**config.mk**
```make
export PLATFORM = ihp-sg13g2
export DESIGN_NAME = timer_ctrl
export DESIGN_NICKNAME = d
export VERILOG_FILES = /design/src/rtl/timer_ctrl.sv
export SDC_FILE = /design/constraint.sdc
export NUM_CORES = 1
export LEC_CHECK = 0
export ABC_AREA = 1
export ABC_CLOCK_PERIOD_IN_PS = 2600
export BUFFER_PORTS_ARGS = -buffer_cell sg13g2_buf_2
export CAP_MARGIN = 10
export CELL_PAD_IN_SITES_DETAIL_PLACEMENT = 1
export CELL_PAD_IN_SITES_GLOBAL_PLACEMENT = 1
export CORE_MARGIN = 22
export CORE_UTILIZATION = 30
export CTS_CLUSTER_SIZE = 7
export DETAILED_ROUTE_END_ITERATION = 10
export PLACE_DENSITY_LB_ADDON = 0.1
export SYNTH_ARGS = -nofsm -noshare
export SYNTH_HDL_FRONTEND = slang
export SYNTH_SLANG_ARGS = --single-unit
```
**constraint.sdc**
```tcl
create_clock -name clk -period 2.6 [get_ports clk]
set_input_delay 0.26 -clock clk [delete_from_list [all_inputs] [get_ports clk]]
set_output_delay 0.26 -clock clk [all_outputs]
set_load 0.02 [all_outputs]
```
**src/rtl/timer_ctrl.sv**
```systemverilog
// Sequencing controller for an external up-counter: one-shot or periodic
// timing against a latched limit, with pause/resume/abort and a period tally.
module timer_ctrl #(
    parameter int WIDTH = 8
) (
    input  logic             clk,
    input  logic             reset,
    input  logic             start,
    input  logic             stop,
    input  logic             mode,
    input  logic [WIDTH-1:0] limit,
    input  logic [WIDTH-1:0] cnt_value,
    output logic             cnt_en,
    output logic             cnt_clr,
    output logic             busy,
    output logic             done,
    output logic             err,
    output logic [WIDTH-1:0] periods
);

    typedef enum logic [1:0] {
        IDLE,
        CLEAR,
        RUN,
        PAUSE
    } state_t;

    state_t           state;
    state_t           state_n;
    logic             mode_q;
    logic [WIDTH-1:0] limit_q;
    logic             match;
    logic             load;
    logic             tally;

    always_ff @(posedge clk or posedge reset) begin
        if (reset) begin
            state   <= IDLE;
            mode_q  <= 1'b0;
            limit_q <= '0;
            periods <= '0;
        end else begin
            state <= state_n;
            if (load) begin
                mode_q  <= mode;
                limit_q <= limit;
                periods <= '0;
            end else if (tally) begin
                periods <= periods + WIDTH'(1);
            end
        end
    end

    // >= rather than == so an overshooting or corrupted counter still terminates
    assign match = (state == RUN) && (cnt_value >= limit_q);

    always_comb begin
        state_n = state;
        cnt_en  = 1'b0;
        cnt_clr = 1'b0;
        busy    = (state != IDLE);
        done    = 1'b0;
        err     = 1'b0;
        load    = 1'b0;
        tally   = 1'b0;
        unique case (state)
            IDLE: begin
                if (start) begin
                    if (limit != '0) begin
                        load    = 1'b1;
                        state_n = CLEAR;
                    end else begin
                        err = 1'b1;
                    end
                end
            end
            CLEAR: begin
                cnt_clr = 1'b1;
                state_n = RUN;
            end
            RUN: begin
                if (match) begin
                    done  = 1'b1;
                    tally = 1'b1;
                    if (mode_q) begin
                        cnt_clr = 1'b1;
                    end else begin
                        state_n = IDLE;
                    end
                end else begin
                    // the counter still advances on the cycle stop is seen
                    cnt_en = 1'b1;
                    if (stop) begin
                        state_n = PAUSE;
                    end
                end
            end
            PAUSE: begin
                if (stop) begin
                    state_n = IDLE;
                end else if (start) begin
                    state_n = RUN;
                end
            end
            default: state_n = IDLE;
        endcase
    end

endmodule

```
* Yosys cells after proc, flatten, opt, wreduce, memory -nomap -nowiden
Index checks and enable logic that the tools add are counted.
** Cells by class
- Add/sub/neg operators :: 1
- Magnitude comparators :: 1
- Equality and inequality tests :: 8
- Mux-type cells :: 23
- Reductions and logical operators :: 6
** Operator list (count)
- $mux 8 :: 2
- $mux 2 :: 7
- $mux 1 :: 12
- $ne 3x3->1 const B :: 3
- $add 8x1->8 const B :: 1
- $ge 8x8->1 :: 1
- $pmux 2 s4 :: 1
- $reduce_bool 8->1 :: 1
- $reduce_and 5->1 :: 1
- $eq 2x2->1 const B :: 2
- $ne 2x2->1 const B :: 2
- $reduce_bool 2->1 :: 2
- $eq 2x1->1 const B :: 1
- $logic_not 2->1 :: 1
- $pmux 1 s2 :: 1
- $logic_and 1x1->1 :: 1
** Word-level totals
- Flip-flop bits (word level) :: 19
- Bits of input ports :: 21
- Output and inout port bits :: 13
- Logic and storage cells :: 43

* Logic depth before layout (Yosys ltp)
Gate-level depths: netlist of the first run.
- Word-level depth :: 6
- Mapped depth :: 16
- Mapped depth without buffers :: 16

* Worst setup path after synthesis of the first run
No wires, ideal clock.
- Path kind :: input to output
- Start :: input port cnt_value[1]
- End :: output port cnt_clr
- Data arrival time :: 923 ps
- Required time :: 2340 ps
- Slack :: 1417 ps
- Stages :: 13
- Cell sequence :: inv_4 -> nand2_1 -> nand2_1 -> nand2_1 -> nand2_1 -> nand2_2 -> nand2_2 -> nand2_2 -> nand2_2 -> nand2_2 -> nand2_2 -> nor2b_2 -> a21o_1
** Between the ends
- Cells in the longest elaborated chain, start to end :: 4
** RTL lines
- start: declaration :: RTL line 12 : input logic [WIDTH-1:0] cnt_value,
- $ge 8x8->1 :: RTL line 55 : assign match = (state == RUN) && (cnt_value >= limit_q);
- $logic_and 1x1->1 :: RTL line 55
- $mux 1 :: RTL line 82 : if (match) begin
- $pmux 1 s2 :: RTL line 66 : unique case (state)
- end: declaration :: RTL line 14 : output logic cnt_clr,
Every way passes these cells.

* Final worst setup path of the first run
- Start :: register state[1]
- End :: output port cnt_clr
** Between the ends
- Cells in the longest elaborated chain, start to end :: 4
- Elaborated cells between the ends (all ways) :: 5
** RTL lines
- start: declaration :: RTL line 28 : state_t state;
- start signal: assignment :: RTL line 43 : state <= state_n;
- $eq 2x2->1 :: RTL line 55, 66
- $logic_and 1x1->1 :: RTL line 55
- $mux 1 :: RTL line 82
- $pmux 1 s2 * :: RTL line 66
Every way passes the cells marked *; elsewhere a longest branch is shown, timed or not.

==> metrics.md, run 1 <==
| Metric | Value |
|---|---|
| Via count | 1014 |
| Max-slew headroom | 0.904 |
| Number of diodes | 0 |
| Fillers | 503 |
| Cts repair resizes | 0 |
| Die area | 15900 sq um |
| Worst Path Buf+Inv | 2 |
| Sequential Power Share | 0.532 |
| Drt drc | 0 |
| Vias per cell | 5.37 |
| Yosys top cell by area | dfrbpq_1 |
| Wl on Metal2 | 2310 um |
| CTS buffer count | 5 |
| Ys Warns | 1 |
| Fin. Hold Viols | 0 |
| Slew of the pin with the lowest slew margin | 0.241 ns |
| Layout net count | 211 |
| Starting Density | 0.312 |
| WP data required | 2.34 ns |
| RSZ-0062 raised after global routing | false |
| Total gr overflow | 0 |
| Die H | 126 um |
| Clock sinks | 19 |
| Leading cell types in the layout, fill and taps excluded | buf_2, inv_1, nand2_1, dfrbpq_1, nor2_1 |
| Simple-Gate Fraction of Synth Area | 0.288 |
| Net switching power | 0.327 mW |
| Achievable clock frequency | 676 MHz |
| Power Internal | 0.751 mW |
| Number of global-route vias before repair | 1115 |
| CP max-delay cell | dfrbpq_1 |
| Skew-Pair Late Insertion Delay | 0.19 ns |
| Pins Over Slew Limit | 0 |
| Min-delay worst type | in2reg |
| Max clock buf depth | 2 |
| XOR/XNOR Fraction of Synth Area | 0.0144 |
| Post-CTS setup repair buffer count | 0 |
| CP endpoint kind | output pin |
| Final core occ | 0.374 |
| DRT antenna net count | 0 |
| Fin crit period | 1.48 ns |
| Clock-pin slew on the worst setup and hold paths | 0.04 ns |
| Share of the synthesized area in the top cell type | 0.461 |
| Synth unique cells | 23 |
| Power share of the clock group | 0.132 |
| Setup Viol. Count Final | 0 |
| Worst Skew | 0.00282 ns |
| GPL Wtd Cong | 0.494 |
| Post-DP HPWL | 3520 um |
| Die X | 126 um |
| Tcrit/Tclk final | 0.569 |
| Sw Share | 0.303 |
| TritonCTS clock tree | built |
| H-tree depth | 2 |
| Routed len/inst | 22.9 um |
| Combinational fraction of design power | 0.336 |
| Outcome | complete, no violations |
| Post-Syn Area | 2020 sq um |
| Max-fanout violation count | 0 |
| Worst vdd ir | 2.69 mV |
| Initial DRT Pass Iterations | 6 |
| Slowest stage delay, CP | 0.21 ns |
| Syn Inst Count | 146 |
| I/O Buffers | 33 |
| Critical path class | reg2out |
| First-pass GRT wire length | 6830 um |
| Mux cell area share after synthesis | 0.0270 |
| Wire length on Metal4 | 29 um |
| Critical path cell sequence | inv_1 > nor2_1 > nor2b_1 > nand2_2 > nor2b_2 > a21o_1 > buf_2 |
| Main combinational cell family by area after synthesis | simple AND/OR/NAND/NOR gates |
| PD cells | 445 nW/um^2 |
| Max Cap Viol | 0 |
| Setup TNS | 0 ns |
| Mapped Nets | 167 |
| Yosys reg bits | 19 |
| Worst EP arrival | 1.22 ns |
| Compound-Gate Fraction of Synth Area | 0.0997 |
| Avg Cell Area, Syn | 13.8 sq um |
| Core Region | 6480 sq um |
| Root Driver | buf_4 |
| Initial drt markers | 22 |
| Synth-to-Final Area Change | 20.0% |
| Initial antenna violation count | 0 |
| DR top layer | Metal4 |
| Row count | 21 |
| Cts-stage hold buffer count | 0 |
| GRT Resource Usage Total | 0.0401 |
| Seq/Total Area, Yosys | 0.461 |
| Commonest non-fill, non-tap cell in the layout | buf_2 |
| Crit-path max FO | 6 |
| IO Pins | 34 |
| Top delay family on crit path | simple AND/OR/NAND/NOR gates |
| CP startpoint kind | flip-flop |
| Synth top area cells | dfrbpq_1, inv_1, nand2_1 |
| Post-Route WL | 4320 um |
| Tapcell Cnt | 0 |
| Share of layout cells above drive strength 1 | 0.302 |
| Leak pwr | 242 nW |
| Metal3 routed WL | 1980 um |
| Largest net degree at the start of global routing | 9 |
-- registers in the layout, indices dropped and copies added (netlist names) --
name / cells
state: 2
mode_q: 1
limit_q: 8
periods: 8
-- cells in the mapped netlist (all sizes together) --
| cell | number |
|---|---|
| nand4 | 2 |
| nor4 | 2 |
| xnor2 | 2 |
| nand3 | 6 |
| a22oi | 4 |
| dfrbpq | 19 |
| nor2b | 3 |
| mux2 | 3 |
| or4 | 1 |
| buf | 1 |
| nand2b | 2 |
| nor3 | 4 |
| nor2 | 17 |
| a21o | 1 |
| o21ai | 10 |
| nand2 | 28 |
| a21oi | 6 |
| inv | 35 |
-- per-layer routing --
metal,up-vias,track usage
Metal1,560,-
Metal2,444,0.0954
Metal3,10,0.0682
Metal4,0,0
Metal5,-,0
-- metrics by stage --
stage	instance area [sq um]	hold slack [ns]	setup slack, ns	instances	total power [mW]
floorplan	2020	0.282	1.42	146	0.830
global placement	2350	0.303	1.15	183	0.942
detailed placement	2350	0.300	1.09	183	0.947
CTS	2420	0.234	1.10	189	1.09
global route	2420	0.245	1.02	189	1.15
finish	2420	0.243	1.12	189	1.08
-- final timing paths --
path / start / to / slack [ns] / depth (start not counted)
min: limit[6] / limit_q[6]$_DFFE_PP0P_ / 0.24 / 3
max reg2reg: limit_q[2]$_DFFE_PP0P_ / state[1]$_DFFE_PP0P_ / 1.42 / 14
min reg2reg: periods[3]$_DFFE_PP0P_ / periods[3]$_DFFE_PP0P_ / 0.31 / 2
max in group asynchronous: reset / limit_q[2]$_DFFE_PP0P_ / 1.66 / 4
min in group asynchronous: reset / periods[1]$_DFFE_PP0P_ / 0.37 / 2
max: state[1]$_DFFE_PP0P_ / cnt_clr / 1.12 / 7
-- tightest hold or removal path: cells and delay by family --
family                 cells  cell delay, ns
buffers and inverters      1            0.06
and+or+nand+nor            1            0.04
AOI/OAI and AO/OA          1            0.04
-- power by group through the flow --
stage          registers (mW)  logic (mW)  clock network [mW]
3_5_place_dp            0.581       0.366                   0
3_3_place_gp            0.579       0.363                   0
6_report                0.574       0.362               0.142
4_1_cts                 0.575       0.369               0.149
2_1_floorplan           0.577       0.253                   0
5_1_grt                 0.583       0.408               0.158
-- cell families after synthesis --
kind of cell / after synthesis
DFF: 19
xor gates and xnor gates: 2
muxes: 3
AOI/OAI and AO/OA: 21
buffers and inverters: 36
and+or+nand+nor: 65
-- final cells by class --
class	instances	area [sq um]	share of cell area
sequential	19	931	0.384
timing repair buffer	38	336	0.138
clock buffer	5	72.6	0.0299
clock inverter	1	5.44	0.00225
inverter	35	212	0.0876
multi-input combinational	91	867	0.358
(Power assumes the default switching activity.)
==> run 2: changes to the inputs <==
--- a/config.mk
+++ b/config.mk
@@ -6,7 +6,7 @@
 export NUM_CORES = 1
 export LEC_CHECK = 0
 export ABC_AREA = 1
-export ABC_CLOCK_PERIOD_IN_PS = 2600
+export ABC_CLOCK_PERIOD_IN_PS = 1350
 export BUFFER_PORTS_ARGS = -buffer_cell sg13g2_buf_2
 export CAP_MARGIN = 10
 export CELL_PAD_IN_SITES_DETAIL_PLACEMENT = 1
==> constraint.sdc (replaced) <==
create_clock -name clk -period 1.35 [get_ports clk]
set_input_delay 0.135 -clock clk [delete_from_list [all_inputs] [get_ports clk]]
set_output_delay 0.135 -clock clk [all_outputs]
set_load 0.02 [all_outputs]
==> run 2 against run 1 <==
  * Sequential share of layout area down 1.0 points
  * First-iteration DRC count increased by 4.5%
  * Non-clock buffer count up 3
  * Clock-buffer cell count unchanged
  * Clock skew up 0.0011 ns
  * Total power up 100%
  * Via count shrank 1.6%
  * Sequential power increased by 95%
  * Register-to-register slack got worse by 1.3 ns
  * Critical path type unchanged
  * Final cell count grew 1.6%
  * Wire length is 0.93% higher
  * Die area unchanged
==> metrics.md, run 2 (same netlist as run 1, synthesis figures left out) <==
| Metric | Value |
|---|---|
| PD cells | 866 nW/um^2 |
| Worst Path Buf+Inv | 1 |
| Wl on Metal2 | 2440 um |
| Die X | 126 um |
| Vias per cell | 5.20 |
| Initial antenna violation count | 0 |
| Critical path class | reg2out |
| Clock sinks | 19 |
| Skew-Pair Late Insertion Delay | 0.19 ns |
| Top delay family on crit path | simple AND/OR/NAND/NOR gates |
| Fin crit period | 1.26 ns |
| CTS buffer count | 5 |
| Number of global-route vias before repair | 1152 |
| Critical path cell sequence | nand2_1 > nand2_2 > nand2_2 > nand2_2 > nand2_2 > nand2_2 > nand2_2 > nand2_2 > nand2_2 > nand2_2 > nor2b_2 > a21o_1 > buf_8 |
| H-tree depth | 2 |
| Non-Filler Instances | 192 |
| Die area | 15900 sq um |
| Metal3 routed WL | 1930 um |
| Min-delay worst type | in2reg |
| Crit path top cell by count | nand2_2 |
| Initial DRT Pass Iterations | 4 |
| Largest net degree at the start of global routing | 9 |
| Post-DP HPWL | 3670 um |
| Placed Instances | 183 |
| WP data required | 1.22 ns |
| Max clock buf depth | 2 |
| First-pass GRT wire length | 6820 um |
| Die H | 126 um |
| Leak pwr | 242 nW |
| GRT Resource Usage Total | 0.0394 |
| CP startpoint kind | flip-flop |
| Clock-pin slew on the worst setup and hold paths | 0.04 ns |
| TritonCTS clock tree | built |
| Slowest stage delay, CP | 0.20 ns |
| Flop2flop setup slack | 0.17 ns |
| Initial drt markers | 23 |
| Routed len/inst | 22.7 um |
| Synth-to-Final Area Change | 24.0% |
| Starting Density | 0.312 |
| Outcome | complete, no violations |
| Max Cap Viol | 0 |
| Fin. Hold Viols | 0 |
| Total gr overflow | 0 |
| Tapcell Cnt | 0 |
| GPL Wtd Cong | 0.497 |
| Top flop regs | limit_q (8), periods (8), state (2) |
| Root Driver | buf_4 |
| Number of diodes | 0 |
| Core Region | 6480 sq um |
| Row count | 21 |
| Pins Over Slew Limit | 0 |
| Share of layout cells above drive strength 1 | 0.349 |
| Setup Viol. Count Final | 0 |
| Post-Route WL | 4360 um |
| CP endpoint kind | output pin |
| Leading cell types in the layout, fill and taps excluded | inv_1, buf_2, nand2_1, dfrbpq_1, nand2_2 |
| Crit-path max FO | 4 |
| Max-slew headroom | 0.906 |
| CP max-delay cell | dfrbpq_2 |
| I/O Buffers | 33 |
| Achievable clock frequency | 791 MHz |
| Via count | 998 |
| DRT antenna net count | 0 |
| Worst Skew | 0.00392 ns |
| Drt drc | 0 |
| Worst vdd ir | 5.11 mV |
| Worst EP arrival | 1.13 ns |
| Max-fanout violation count | 0 |
| Final core occ | 0.387 |
| Slew of the pin with the lowest slew margin | 0.235 ns |
| Layout net count | 214 |
| Hold slack | 0.119 ns |
| Tcrit/Tclk final | 0.936 |
| Wire length on Metal4 | 0 um |
| IO Pins | 34 |
## run 2: cell types whose count changed in the layout (fill, tap and decap cells not counted), sizes merged
cell and change:
buf +3
## run 2: cell type report
class	instances	area (sq um)
Inverter	35	212
Clock inverter	1	5.44
Timing Repair Buffer	41	388
Sequential cell	19	936
Clock buffer	5	72.6
Fill cell	492	3970
Multi-Input combinational cell	91	889
## run 2: per-stage QoR
stage	setup slack [ns]	TNS, ns	power [mW]	instance area (sq um)
4_1_cts	0.00463	0	2.10	2420
5_1_grt	-0.000477	-0.000477	2.30	2500
2_1_floorplan	0.278	0	1.60	2020
6_report	0.0861	0	2.17	2500
3_5_place_dp	0.172	0	1.83	2350
3_3_place_gp	0.189	0	1.82	2350
## run 2: worst reg2reg max path, delay by kind of cell, from the launching register on
family / cells / stage delay [ns]
buf+inv: 2 / 0.18
flops: 1 / 0.20
compound gates: 1 / 0.06
simple gates: 12 / 0.61
## run 2: path summary, 6_finish.rpt
kind	startpoint	end	depth (start not counted)
hold reg to reg	periods[3]$_DFFE_PP0P_	periods[3]$_DFFE_PP0P_	2
hold / removal	limit[4]	limit_q[4]$_DFFE_PP0P_	3
setup reg to reg	limit_q[1]$_DFFE_PP0P_	periods[2]$_DFFE_PP0P_	15
max in group asynchronous	reset	periods[2]$_DFFE_PP0P_	3
min in group asynchronous	reset	state[1]$_DFFE_PP0P_	2
setup / recovery	limit_q[1]$_DFFE_PP0P_	cnt_clr	13
## run 2: where the power goes
group          internal (mW)  switching [mW]
logic                  0.346           0.437
clock network          0.138           0.128
registers               1.04          0.0821
total                   1.52           0.648
## run 2: timing repair
| action | 4_1_cts | 5_1_grt |
|---|---|---|
| setup buffers | 0 | 3 |
| hold buffers | 0 | 0 |
| endpoints found under the setup margin | 0 | 2 |
| gates resized for setup | 0 | 10 |
## run 2: per-layer routing
layer | global-route usage | part of all wire
Metal3 | 0.0658 | 0.44
Metal2 | 0.0954 | 0.56
Metal4 | 0 | 0
Metal5 | 0 | 0
==> run 3: changes to the inputs <==
--- a/config.mk
+++ b/config.mk
@@ -6,13 +6,13 @@
 export NUM_CORES = 1
 export LEC_CHECK = 0
 export ABC_AREA = 1
-export ABC_CLOCK_PERIOD_IN_PS = 1350
+export ABC_CLOCK_PERIOD_IN_PS = 1090
 export BUFFER_PORTS_ARGS = -buffer_cell sg13g2_buf_2
 export CAP_MARGIN = 10
 export CELL_PAD_IN_SITES_DETAIL_PLACEMENT = 1
 export CELL_PAD_IN_SITES_GLOBAL_PLACEMENT = 1
 export CORE_MARGIN = 22
-export CORE_UTILIZATION = 30
+export CORE_UTILIZATION = 36
 export CTS_CLUSTER_SIZE = 7
 export DETAILED_ROUTE_END_ITERATION = 10
 export PLACE_DENSITY_LB_ADDON = 0.1
==> constraint.sdc (replaced) <==
create_clock -name clk -period 1.09 [get_ports clk]
set_input_delay 0.109 -clock clk [delete_from_list [all_inputs] [get_ports clk]]
set_output_delay 0.109 -clock clk [all_outputs]
set_load 0.02 [all_outputs]
==> run 3 against run 2 <==
  * The run now ends with setup timing unresolved
  * Clock skew hardly changed
  * Wire length rose by 7.4%
  * Sequential share of layout area is 3.8 points lower
  * Register-to-register slack lost 0.25 ns
  * Utilization grew 13 points
  * Design area grew 11%
  * Global-route usage increased by 0.96 points
  * First-iteration DRC count increased by 74%
  * Critical path depth increased by 1
  * Non-clock buffer count increased by 16
  * Clock-buffer cell count stayed put
  * Critical path type unchanged
  * Largest power group unchanged
==> metrics.md, run 3 (same netlist as run 1, synthesis figures left out) <==
| Metric | Value |
|---|---|
| WP depth | 14 |
| Core Region | 5340 sq um |
| First-pass GRT wire length | 7370 um |
| Total gr overflow | 0 |
| GPL Wtd Cong | 0.498 |
| Vias per cell | 5.20 |
| Final core occ | 0.521 |
| Worst Skew | 0.00404 ns |
| Setup TNS | -0.794 ns |
| H-tree depth | 2 |
| Root Driver | buf_4 |
| Clock sinks | 19 |
| Min-delay worst type | in2reg |
| IO Pins | 34 |
| Max-fanout violation count | 0 |
| Pre-CTS WS | -0.0598 ns |
| Top flop regs | limit_q (8), periods (8), state (2) |
| Critical path class | reg2out |
| CP endpoint kind | output pin |
| Clock-pin slew on the worst setup and hold paths | 0.04 ns |
| Die H | 119 um |
| Leading cell types in the layout, fill and taps excluded | buf_2, inv_1, dfrbpq_1, buf_1 |
| WP data required | 0.98 ns |
| Via count | 1082 |
| RSZ-0062 raised after global routing | true |
| Post-route setup slack | -0.114 ns |
| Failing checks | setup timing |
| Metal3 routed WL | 1870 um |
| GRT Resource Usage Total | 0.0490 |
| Tcrit/Tclk final | 1.10 |
| Fillers | 399 |
| Commonest non-fill, non-tap cell in the layout | buf_2 |
| TritonCTS clock tree | built |
| Die X | 119 um |
| Achievable clock frequency | 830 MHz |
| Post-Route WL | 4680 um |
| Cells on worst reg2reg path | 15 |
| Share of layout cells above drive strength 1 | 0.399 |
| Setup Viol. Count Final | 13 |
| Crit path top cell by count | nand2_2 |
| Outcome | complete, but fails checks |
| Initial antenna violation count | 0 |
| Fin. Hold Viols | 0 |
| Tapcell Cnt | 0 |
| Slew of the pin with the lowest slew margin | 0.246 ns |
| Hold slack | 0.0942 ns |
| Starting Density | 0.378 |
| Largest net degree at the start of global routing | 9 |
| Wl on Metal2 | 2770 um |
| Power after layout | 3.01 mW |
| Number of global-route vias before repair | 1168 |
| Die area | 14100 sq um |
| Layout net count | 230 |
| Row count | 19 |
| Top delay family on crit path | simple AND/OR/NAND/NOR gates |
| DRT antenna net count | 0 |
| Flop2flop setup slack | -0.08 ns |
| Leak pwr | 155 nW |
| Pins Over Slew Limit | 0 |
| Initial drt markers | 40 |
| Worst EP arrival | 1.10 ns |
| Number of diodes | 0 |
| PD cells | 1080 nW/um^2 |
| Critical path cell sequence | nor2_2 > nor2_2 > nand2_2 > nand2_2 > nand2_2 > nand2_2 > nand2_2 > nand2_2 > nand2_2 > nand2_2 > buf_1 > nand2_2 > inv_2 > buf_8 |
| Setup crit start | limit_q[1]$_DFFE_PP0P_ |
| I/O Buffers | 33 |
| CP max-delay cell | dfrbpq_2 |
| Max Cap Viol | 0 |
| Crit-path max FO | 4 |
| Worst Path Buf+Inv | 3 |
| Fin crit period | 1.20 ns |
| Max-slew headroom | 0.902 |
| Worst vdd ir | 8.80 mV |
| Skew-Pair Late Insertion Delay | 0.19 ns |
| Drt drc | 0 |
| CP startpoint kind | flip-flop |
| Critical Path Sink | cnt_en |
| Slowest stage delay, CP | 0.20 ns |
| Cts-stage hold buffer count | 0 |
| Synth-to-Final Area Change | 37.9% |
| Reg-to-reg startpoint | limit_q[1]$_DFFE_PP0P_ |
| Max clock buf depth | 2 |
| Initial DRT Pass Iterations | 4 |
| CTS buffer count | 5 |
| R2r endpoint | periods[1]$_DFFE_PP0P_ |
| Post-DP HPWL | 3720 um |
| Routed len/inst | 22.5 um |
| Wire length on Metal4 | 41 um |
## run 3: per-layer routing
layer	global-route usage	part of all wire	vias to the layer above
Metal3	0.0716	0.40	12
Metal4	0	0.0088	2
Metal5	0	0.0021	-
Metal1	-	-	598
Metal2	0.132	0.59	470
## run 3: how the worst min path moves through the flow
stage                      startpoint                     end  depth (start not counted)  slack [ns]
2_1_floorplan                limit[3]  limit_q[3]$_DFFE_PP0P_                          2        0.21
3_3_place_gp   periods[3]$_DFFE_PP0P_  periods[3]$_DFFE_PP0P_                          2        0.28
3_5_place_dp                 limit[3]  limit_q[3]$_DFFE_PP0P_                          3        0.29
4_1_cts                      limit[3]  limit_q[3]$_DFFE_PP0P_                          3        0.08
5_1_grt                      limit[6]  limit_q[6]$_DFFE_PP0P_                          3        0.08
6_report                     limit[3]  limit_q[3]$_DFFE_PP0P_                          3        0.09
## run 3: tightest hold or removal path: stages
cell     delay (ns)
buf_2          0.06
nand2_1        0.04
o21ai_1        0.04
## run 3: stage by stage
| step | area, sq um | cells |
|---|---|---|
| 6_report | 2790 | 208 |
| 5_1_grt | 2790 | 208 |
| 4_1_cts | 2760 | 209 |
| 3_5_place_dp | 2410 | 192 |
| 3_3_place_gp | 2410 | 192 |
| 2_1_floorplan | 2020 | 146 |
## run 3: report_power, final
group / total, mW / switching, mW / internal [mW]
Sequential: 1.37 / 0.0930 / 1.28
Combinational: 1.30 / 0.639 / 0.665
Clock: 0.331 / 0.160 / 0.171
## run 3: layout make-up
cell class	count	area, sq um	share of cell area
clock buffer	5	72.6	0.0261
clock inverter	1	5.44	0.00195
inverter	35	221	0.0795
multi-input combinational	91	942	0.338
sequential	19	934	0.336
timing repair buffer	57	610	0.219
## run 3: timing repair
item	4_1_cts	5_1_grt
resized for setup	24	6
pin swaps	4	0
setup buffers	11	0
setup endpoints to repair	12	14
